==> config.mk <==
export PLATFORM = ihp-sg13g2
export DESIGN_NAME = layer_sequencer
export DESIGN_NICKNAME = d
export VERILOG_FILES = /design/src/rtl/layer_sequencer.sv
export SDC_FILE = /design/constraint.sdc
export NUM_CORES = 1
export LEC_CHECK = 0
export ABC_AREA = 1
export BUFFER_PORTS_ARGS = -buffer_cell sg13g2_buf_2
export CORE_ASPECT_RATIO = 0.5
export CORE_UTILIZATION = 60
export DETAILED_ROUTE_END_ITERATION = 6
export GPL_TIMING_DRIVEN = 0
export MAX_ROUTING_LAYER = Metal4
export PLACE_DENSITY_LB_ADDON = 0.08
export RECOVER_POWER = 50
export SLEW_MARGIN = 20
export SYNTH_ARGS = -nofsm -noshare
export SYNTH_HDL_FRONTEND = slang
export SYNTH_SLANG_ARGS = --single-unit
==> constraint.sdc <==
create_clock -name clk -period 5.03 [get_ports clk]
set_input_delay 0.2515 -clock clk [delete_from_list [all_inputs] [get_ports clk]]
set_output_delay 0.2515 -clock clk [all_outputs]
set_load 0.02 [all_outputs]
==> src/rtl/layer_sequencer.sv <==
// Layer sequencer for the TinyYOLO compute unit: walks the conv-layer descriptor table,
// splits each layer into output-channel groups, configures the unit and issues DMA commands.
module layer_sequencer #(
  parameter int unsigned NUM_FILTERS    = 64,
  parameter int unsigned MAX_LAYERS     = 16,
  parameter int unsigned DESC_W         = 80,
  parameter int unsigned TIMEOUT_CYCLES = 2**24
) (
  input  logic              clk,
  input  logic              rst,
  input  logic              start,
  input  logic              abort,
  input  logic [4:0]        num_layers,
  input  logic              desc_we,
  input  logic [3:0]        desc_waddr,
  input  logic [DESC_W-1:0] desc_wdata,
  output logic [31:0]       cfg_img_width,
  output logic [31:0]       cfg_in_channels,
  output logic [31:0]       cfg_out_channels,
  output logic [31:0]       cfg_quant_M,
  output logic [31:0]       cfg_quant_n,
  output logic              cfg_is_maxpool,
  output logic              cfg_is_1x1,
  output logic [31:0]       cfg_stride,
  output logic              dma_cmd_valid,
  input  logic              dma_cmd_ready,
  output logic [1:0]        dma_cmd_kind,
  output logic [3:0]        dma_cmd_layer,
  output logic [7:0]        dma_cmd_group,
  input  logic              cu_done,
  output logic              busy,
  output logic              done,
  output logic              err,
  output logic [1:0]        err_code
);

  localparam int unsigned NF_SHIFT = $clog2(NUM_FILTERS);
  localparam int unsigned WD_W     = $clog2(TIMEOUT_CYCLES);
  localparam logic [WD_W-1:0] WD_LAST = WD_W'(TIMEOUT_CYCLES - 1);
  localparam logic [12:0]     NF_M1   = 13'(NUM_FILTERS - 1);

  typedef enum logic [3:0] {
    StIdle, StFetch, StConfig, StIssueWr, StIssueParam, StIssuePix,
    StWaitDone, StNextGroup, StNextLayer
  } state_e;

  state_e state_q, state_d;
  logic [4:0]      layer_q, layer_d, nlayers_q, nlayers_d;
  logic [12:0]     group_q, group_d, groups_q, groups_d;
  logic [76:0]     desc_q, desc_d;
  logic [WD_W-1:0] wd_q, wd_d;
  logic            valid_q, valid_d, done_q, done_d, err_q, err_d;
  logic [1:0]      err_code_q, err_code_d;
  logic [31:0]     img_q, img_d, inch_q, inch_d, outch_q, outch_d, qm_q, qm_d;
  logic [31:0]     qn_q, qn_d, stride_q, stride_d;
  logic            mp_q, mp_d, k1_q, k1_d;

  logic [DESC_W-1:0] desc_table [MAX_LAYERS];
  logic [DESC_W-1:0] fetch_desc;
  logic [31:0]       grp_base, remain;
  logic              unused_rsvd;

  always_ff @(posedge clk) begin
    if (desc_we) desc_table[desc_waddr] <= desc_wdata;
  end

  assign fetch_desc  = desc_table[layer_q[3:0]];
  assign unused_rsvd = ^fetch_desc[DESC_W-1:77];

  always_comb begin
    state_d    = state_q;
    layer_d    = layer_q;
    nlayers_d  = nlayers_q;
    group_d    = group_q;
    groups_d   = groups_q;
    desc_d     = desc_q;
    wd_d       = wd_q;
    valid_d    = 1'b0;
    done_d     = 1'b0;
    err_d      = err_q;
    err_code_d = err_code_q;
    img_d      = img_q;
    inch_d     = inch_q;
    outch_d    = outch_q;
    qm_d       = qm_q;
    qn_d       = qn_q;
    mp_d       = mp_q;
    k1_d       = k1_q;
    stride_d   = stride_q;
    grp_base   = 32'(group_q) << NF_SHIFT;
    remain     = 32'(desc_q[35:24]) - grp_base;

    case (state_q)
      StIdle: begin
        if (start) begin
          err_d      = 1'b0;
          err_code_d = 2'd0;
          layer_d    = 5'd0;
          nlayers_d  = num_layers;
          if (num_layers == 5'd0) done_d = 1'b1;
          else                    state_d = StFetch;
        end
      end
      StFetch: begin
        desc_d   = fetch_desc[76:0];
        groups_d = ({1'b0, fetch_desc[35:24]} + NF_M1) >> NF_SHIFT;
        group_d  = 13'd0;
        if (fetch_desc[35:24] == 12'd0 || fetch_desc[23:12] == 12'd0) begin
          err_d      = 1'b1;
          err_code_d = 2'd2;
          state_d    = StNextLayer;
        end else begin
          state_d = StConfig;
        end
      end
      StConfig: begin
        img_d    = 32'(desc_q[11:0]);
        inch_d   = 32'(desc_q[23:12]);
        outch_d  = (remain > NUM_FILTERS) ? NUM_FILTERS : remain;
        qm_d     = desc_q[67:36];
        qn_d     = 32'(desc_q[72:68]);
        mp_d     = desc_q[73];
        k1_d     = desc_q[74];
        stride_d = 32'(desc_q[76:75]);
        state_d  = StIssueWr;
      end
      // valid rises one cycle after entering each issue state and drops after acceptance
      StIssueWr, StIssueParam, StIssuePix: begin
        if (valid_q && dma_cmd_ready) begin
          wd_d = '0;
          case (state_q)
            StIssueWr:    state_d = StIssueParam;
            StIssueParam: state_d = StIssuePix;
            default:      state_d = StWaitDone;
          endcase
        end else begin
          valid_d = 1'b1;
        end
      end
      StWaitDone: begin
        if (cu_done) begin
          state_d = StNextGroup;
        end else if (wd_q == WD_LAST) begin
          err_d      = 1'b1;
          err_code_d = 2'd1;
          state_d    = StIdle;
        end else begin
          wd_d = wd_q + 1'b1;
        end
      end
      StNextGroup: begin
        if (group_q == groups_q - 13'd1) begin
          state_d = StNextLayer;
        end else begin
          group_d = group_q + 13'd1;
          state_d = StConfig;
        end
      end
      StNextLayer: begin
        if (layer_q == nlayers_q - 5'd1) begin
          done_d  = 1'b1;
          state_d = StIdle;
        end else begin
          layer_d = layer_q + 5'd1;
          state_d = StFetch;
        end
      end
      default: state_d = StIdle;
    endcase

    // Abort overrides everything, including a handshake in the same cycle.
    if (abort && state_q != StIdle) begin
      state_d    = StIdle;
      valid_d    = 1'b0;
      done_d     = 1'b0;
      err_d      = 1'b1;
      err_code_d = 2'd3;
    end
  end

  always_ff @(posedge clk) begin
    if (rst) begin
      state_q    <= StIdle;
      layer_q    <= '0;
      nlayers_q  <= '0;
      group_q    <= '0;
      groups_q   <= '0;
      desc_q     <= '0;
      wd_q       <= '0;
      valid_q    <= 1'b0;
      done_q     <= 1'b0;
      err_q      <= 1'b0;
      err_code_q <= 2'd0;
      img_q      <= '0;
      inch_q     <= '0;
      outch_q    <= '0;
      qm_q       <= '0;
      qn_q       <= '0;
      mp_q       <= 1'b0;
      k1_q       <= 1'b0;
      stride_q   <= '0;
    end else begin
      state_q    <= state_d;
      layer_q    <= layer_d;
      nlayers_q  <= nlayers_d;
      group_q    <= group_d;
      groups_q   <= groups_d;
      desc_q     <= desc_d;
      wd_q       <= wd_d;
      valid_q    <= valid_d;
      done_q     <= done_d;
      err_q      <= err_d;
      err_code_q <= err_code_d;
      img_q      <= img_d;
      inch_q     <= inch_d;
      outch_q    <= outch_d;
      qm_q       <= qm_d;
      qn_q       <= qn_d;
      mp_q       <= mp_d;
      k1_q       <= k1_d;
      stride_q   <= stride_d;
    end
  end

  always_comb begin
    case (state_q)
      StIssueParam: dma_cmd_kind = 2'd1;
      StIssuePix:   dma_cmd_kind = 2'd2;
      default:      dma_cmd_kind = 2'd0;
    endcase
  end

  assign dma_cmd_valid    = valid_q;
  assign dma_cmd_layer    = layer_q[3:0];
  assign dma_cmd_group    = group_q[7:0];
  assign busy             = (state_q != StIdle);
  assign done             = done_q;
  assign err              = err_q;
  assign err_code         = err_code_q;
  assign cfg_img_width    = img_q;
  assign cfg_in_channels  = inch_q;
  assign cfg_out_channels = outch_q;
  assign cfg_quant_M      = qm_q;
  assign cfg_quant_n      = qn_q;
  assign cfg_is_maxpool   = mp_q;
  assign cfg_is_1x1       = k1_q;
  assign cfg_stride       = stride_q;

endmodule

==> flow_summary.ini, run 1 <==
[die]
coreArea_sq_mm = 0.208
ios = 310
die_h_um = 359
nWellTaps = 0
initial_core_util = 0.605
rows = 85
die_x_um = 683
fp.dieArea_sq_mm = 0.245

[detailed_routing]
vias = 69900
wl_um = 422000
vias_per_cell = 6.41
drc = 0
wire_per_inst_um = 38.7
firstDrtPassIters = 6
drt_iter0_drc = 7855
final_antenna_net_count = 0

[global_routing]
grt_pass1_vias = 64400
grt_max_degree = 17
antenna_found_initial = 2
grt_overflow = 0
grt_pass1_wl_um = 580000
grtUsageTotal = 0.295

[clock_network]
cts_setup_buffers = 0
cts_sinks = 1448
path_clk_slew_ps = 30
numCtsBuffers = 230
cts_resized = 0
cts-root-buf = buf_16
cts_buffer_depth = 4
cts_tree = done
clock_latency_ps = 450
cts_max_level = 5

[critical_path]
max_stage_delay_ps = 480
ff2ff_path_depth = 16
arrival_ps = 4290
worst_setup_path_end_kind = register
cp_cell_sequence = buf_4, buf_4, buf_1, buf_4, buf_2, buf_1, buf_1, buf_1, buf_1, buf_1, buf_1, o21ai_1, a21o_1, nand3_1, nand3_1, o21ai_1
path_common_cell = buf_1
critPathSlowestCell = buf_1
timing.rr.end = desc_q[9]
crit_fanout = 8
startpoint_type = register
crit_required_ps = 5320
critical_path_class = register to register
r2r_slack_ps = 1030

[run_status]
status = finished with violations
violations = fanout limit

[sta]
setup_viol = 0
hold_violations = 0
period_share = 0.795
rsz0062_at_grt = false
tns_ps = 0
period_minus_slack_ps = 4000
hold_slack_ps = 142
relSlewSlack = 0.735
skew_ps = 22.4
worst_pin_slew_ps = 666
finalMaxSlewViolations = 0
drv_fanout = 1
fmax_mhz = 250

[power_and_ir_drop]
p_leak_nw = 4190
power.density_mw_per_mm2 = 249
ir_drop_uv = 8580

[hold_path]
holdPathStages = 3
hp-start = desc_wdata[11]
hp-class = input port to register
min_to = desc_table[15][11]

[finish]
drive_gt1_frac = 0.0407
utilization = 0.748
final_common_cell = o21ai_1
layout_common_cells = o21ai_1, nand2_1, buf_1
area_growth_pct = 23.5
fin_nets = 11000

[run]
maxCapViolCount = 0

[yosys]
avgSynthCellArea_sq_um = 15.4
synth.ff_latch_count = 1448
ys_types = 34
ys_seq_area_frac = 0.563
yosys_warnings = 1
ys.flop_type = dfrbpq_1
postSynthCellCount = 8196
netlist_area_sq_mm = 0.126

[placed_design]
io_buffers = 181
dp_hpwl_um = 342000
gp_congestion = 0.662
==> stage by stage <==
stage               std cells  instance area, sq um  worst slack (ps)  power, W
floorplan                9764                137000              3290    0.0240
global placement         9945                139000              2070    0.0266
detailed placement      10600                144000              1350    0.0275
CTS                     10900                156000              1280    0.0381
global route            10900                156000              1040    0.0395
finish                  10900                156000              1030    0.0387
==> Yosys cell counts, types with 9 or more instances <==
cell type / count / area, sq um
a21o_1: 25 / 318
a21oi_1: 723 / 6560
buf_1: 758 / 5500
buf_2: 65 / 590
buf_4: 24 / 348
dfrbpq_1: 1448 / 70900
inv_1: 628 / 3420
nand2_1: 1498 / 10900
nand2b_1: 253 / 2300
nand3_1: 510 / 4630
nand3b_1: 78 / 991
nand4_1: 9 / 98.0
nor2_1: 338 / 2450
nor2b_1: 27 / 245
nor3_1: 28 / 254
o21ai_1: 1712 / 15500
xnor2_1: 18 / 261
==> routing by layer <==
layer	GRT usage	vias to the layer above	wire length, um
Metal1	-	31800	-
Metal2	0.470	32700	168000
Metal3	0.374	5353	203000
Metal4	0.0232	0	50500
Metal5	-	-	0
==> report_power, final <==
| group | total (W) | internal, W | switching [W] |
|---|---|---|---|
| Clock | 0.0107 | 0.00697 | 0.00372 |
| Sequential | 0.0195 | 0.0187 | 0.000798 |
| Combinational | 0.00845 | 0.00256 | 0.00589 |
| Total | 0.0387 | 0.0283 | 0.0104 |
==> sequential cells by signal, indices dropped and copies added, names as in the netlist, 12 cells and up, named ones only <==
name,count
cfg_quant_M,32
desc_q,77
group_q,13
cfg_in_channels,12
wd_q,24
desc_table,1232
cfg_img_width,12
==> cell families (layout without fill, tap and decap cells) <==
logic type,after synthesis,after routing,share of synthesized area
AO/OA/AOI/OAI,2465,2465,0.178
XOR/XNOR,19,19,0.00219
buffers and inverters,1486,2617,0.0797
flip-flops,1448,1448,0.563
other,2,1571,0.000115
AND/OR/NAND/NOR,2776,2776,0.176
==> area by class of cell <==
type	instances	area [sq um]
antenna	1	5.44
buffer	853	6580
clock buffer	241	10900
fill	9460	52500
inverter	633	3460
multi-input combinational	5260	45000
sequential	1448	70900
tie	1570	11400
timing repair buffer	890	7270
==> worst max-delay path: cells and delay by family, from the launching register on <==
family / cells / cell delay (ps)
DFF: 1 / 170
buffers and inverters: 11 / 3020
AOI/OAI and AO/OA: 3 / 470
and+or+nand+nor: 2 / 150
==> timing repair <==
item / in CTS / in global routing
endpoints found under the hold margin: 222 / 0
setup endpoints to repair: 0 / 0
hold buffers: 72 / 0
==> worst max-delay path by stage <==
stage                         from          to  slack (ps)  cells after the start
after floorplan            wd_q[1]    wd_q[22]        3290                     16
after global placement    register  desc_q[52]        2070                     12
after detailed placement  register  desc_q[75]        1350                     16
after CTS                 register  desc_q[52]        1280                     16
after global routing      register  desc_q[52]        1040                     16
final                     register   desc_q[9]        1030                     16
Note: power is estimated with default switching activity, not from simulation.
==> run 2, diff against run 1 <==
--- a/config.mk
+++ b/config.mk
@@ -5,7 +5,7 @@
 export SDC_FILE = /design/constraint.sdc
 export NUM_CORES = 1
 export LEC_CHECK = 0
-export ABC_AREA = 1
+export ABC_AREA = 0
 export BUFFER_PORTS_ARGS = -buffer_cell sg13g2_buf_2
 export CORE_ASPECT_RATIO = 0.5
 export CORE_UTILIZATION = 60
==> constraint.sdc (replaced) <==
create_clock -name clk -period 3.89 [get_ports clk]
set_input_delay 0.1945 -clock clk [delete_from_list [all_inputs] [get_ports clk]]
set_output_delay 0.1945 -clock clk [all_outputs]
set_load 0.02 [all_outputs]
==> run 2 against run 1 <==
The run still ends with fanout limit unresolved; first-iteration DRC count is 70% lower; die area is 1.9% lower; clock skew is 2.9 ps lower; sequential power is 30% higher; cell count is 34% lower; clock power is 27% higher.
==> flow_summary.ini, run 2 <==
[run_status]
status = finished with violations
violations = fanout limit

[clock_network]
cts_tree = done
clock_latency_ps = 440
cts_max_level = 5
cts-root-buf = buf_16
path_clk_slew_ps = 30
cts_setup_buffers = 0
numCtsBuffers = 230
cts_sinks = 1448
cts_buffer_depth = 4

[finish]
multi_input_area_sq_mm = 0.0460
regArea_sq_mm = 0.0709
fillCellCount = 7849
area_growth_pct = 22.0
regMostFlops = desc_table
drive_gt1_frac = 0.0665
num_antenna_cells = 0
fin_nets = 7322
largest_register_ff_count = 1232
layout_common_cells = dfrbpq_1, tiehi, mux2_1

[detailed_routing]
wl_um = 280000
drt_iter0_drc = 2342
drc = 0
wire_per_inst_um = 38.6
final_antenna_net_count = 0
vias = 44100
firstDrtPassIters = 5
vias_per_cell = 6.10

[hold_path]
hp-class = input port to register

[placed_design]
dp_hpwl_um = 216000
gp_congestion = 0.574
io_buffers = 102

[yosys]
synth.ff_latch_count = 1448
ys_types = 42
synthMuxAreaShare = 0.295
synth_top_area_share = 0.575
yosysMostFrequentCell = dfrbpq_1
ys.flop_type = dfrbpq_1
synth_xor_area_frac = 0.00129
avgSynthCellArea_sq_um = 25.4
yosysTopAreaCell = dfrbpq_1
yosys-top-cells-count = dfrbpq_1, mux2_1, buf_1, mux4_1, nand2_1
ys_seq_area_frac = 0.575
postSynthCellCount = 4867
synth-simple-area-share = 0.0491
synth_comb_area_leader = multiplexers
yosys_warnings = 1
synth_compound_area_frac = 0.0275
synth_area_leaders = dfrbpq_1, mux2_1, mux4_1
netlist_area_sq_mm = 0.123

[critical_path]
critPathSlowestCell = buf_1
startpoint_type = register
cp_cell_sequence = buf_16, buf_2, buf_16, buf_1, buf_16, buf_1, buf_16, buf_1, mux4_1, and2_1, a221oi_1, nand4_1, buf_4, o21ai_1, a21o_1
crit_fanout = 8
critical_path_class = register to register
r2r_slack_ps = 150
max_stage_delay_ps = 380
crit_required_ps = 4210
path_common_cell = buf_16
arrival_ps = 4060
worst_setup_path_end_kind = register

[power_and_ir_drop]
p_leak_nw = 4480
ir_drop_uv = 11700
power.density_mw_per_mm2 = 292

[sta]
hold_violations = 0
finalMaxSlewViolations = 0
period_minus_slack_ps = 3740
setup_viol = 0
rsz0062_at_grt = false
drv_fanout = 1
relSlewSlack = 0.727
skew_ps = 19.5
fmax_mhz = 267
period_share = 0.962
tns_ps = 0
hold_slack_ps = 125
worst_pin_slew_ps = 684

[die]
fp.dieArea_sq_mm = 0.241
initial_core_util = 0.607
ios = 310
die_h_um = 356
nWellTaps = 0
die_x_um = 676
rows = 84
coreArea_sq_mm = 0.203

[run]
maxCapViolCount = 0

[global_routing]
grtUsageTotal = 0.201
grt_max_degree = 17
grt_pass1_vias = 47100
grt_pass1_wl_um = 402000
grt_overflow = 0
antenna_found_initial = 1
## run 2: cell types whose count changed in the layout (fill, tap and decap cells not counted), moves of 67 or more
cell | before | now
nand3b_1 | 78 | 11
buf_1 | 1490 | 936
mux4_1 | 0 | 352
nand2b_1 | 253 | 41
nor2_1 | 338 | 118
nand3_1 | 510 | 25
nand2_1 | 1498 | 314
inv_1 | 628 | 30
a21oi_1 | 723 | 213
o21ai_1 | 1712 | 83
mux2_1 | 0 | 1266
## run 2: routing by layer
layer,routed length (um),share of wire,GRT usage
Metal4,6880,0.025,0.00373
Metal5,0,0,-
Metal2,141000,0.51,0.338
Metal3,131000,0.47,0.249
## run 2: repair_timing
| action | 4_1_cts | 5_1_grt |
|---|---|---|
| endpoints found under the hold margin | 462 | 0 |
| endpoints found under the setup margin | 61 | 20 |
| resized for setup | 17 | 6 |
| hold buffers | 90 | 0 |
| gates cloned | 0 | 0 |
## run 2: kinds of logic (layout without fill, tap and decap cells)
family / Yosys count / after routing
AO/OA/AOI/OAI: 352 / 352
XOR/XNOR: 11 / 11
buffers and inverters: 720 / 1520
flip-flops: 1448 / 1448
multiplexers: 1618 / 1618
other: 2 / 1570
AND/OR/NAND/NOR: 716 / 716
## run 2: power breakdown
part	total [W]	switching (W)	internal, W
logic	0.00489	0.00223	0.00266
clock network	0.0136	0.00463	0.00901
registers	0.0254	0.00115	0.0243
## run 2: worst max-delay path: cells and delay by family, from the launching register on
kind | cells | cell delay (ps)
buf+inv | 9 | 2080
mux | 1 | 340
compound gates | 3 | 710
flops | 1 | 210
simple gates | 2 | 280
## run 2: cell type report
type	instances	area share
clock buffers	241	0.0726
repair buffers	559	0.0328
multi-input cells	2697	0.305
tie cells	1570	0.0757
inverters	32	0.00118
flip-flops and latches	1448	0.471
plain buffers	688	0.0414
## run 2: worst paths after layout
path / start / end / cells after the start
min reg2reg: desc_q[47] / cfg_quant_M[11] / 2
max reg2reg: register / err / 15
min: desc_wdata[8] / desc_table[10][8] / 2
max: register / err / 15
## run 2: metrics by stage
step	instance area [sq um]	worst slack, ps	power [W]	util	cells
after floorplan	135000	2270	0.0286	-	6435
after global placement	136000	1600	0.0298	0.667	6537
after detailed placement	138000	-1230	0.0302	0.680	6904
after CTS	151000	66.8	0.0438	0.741	7235
after global routing	151000	0.283	0.0451	0.740	7235
final	151000	147	0.0440	0.740	7235
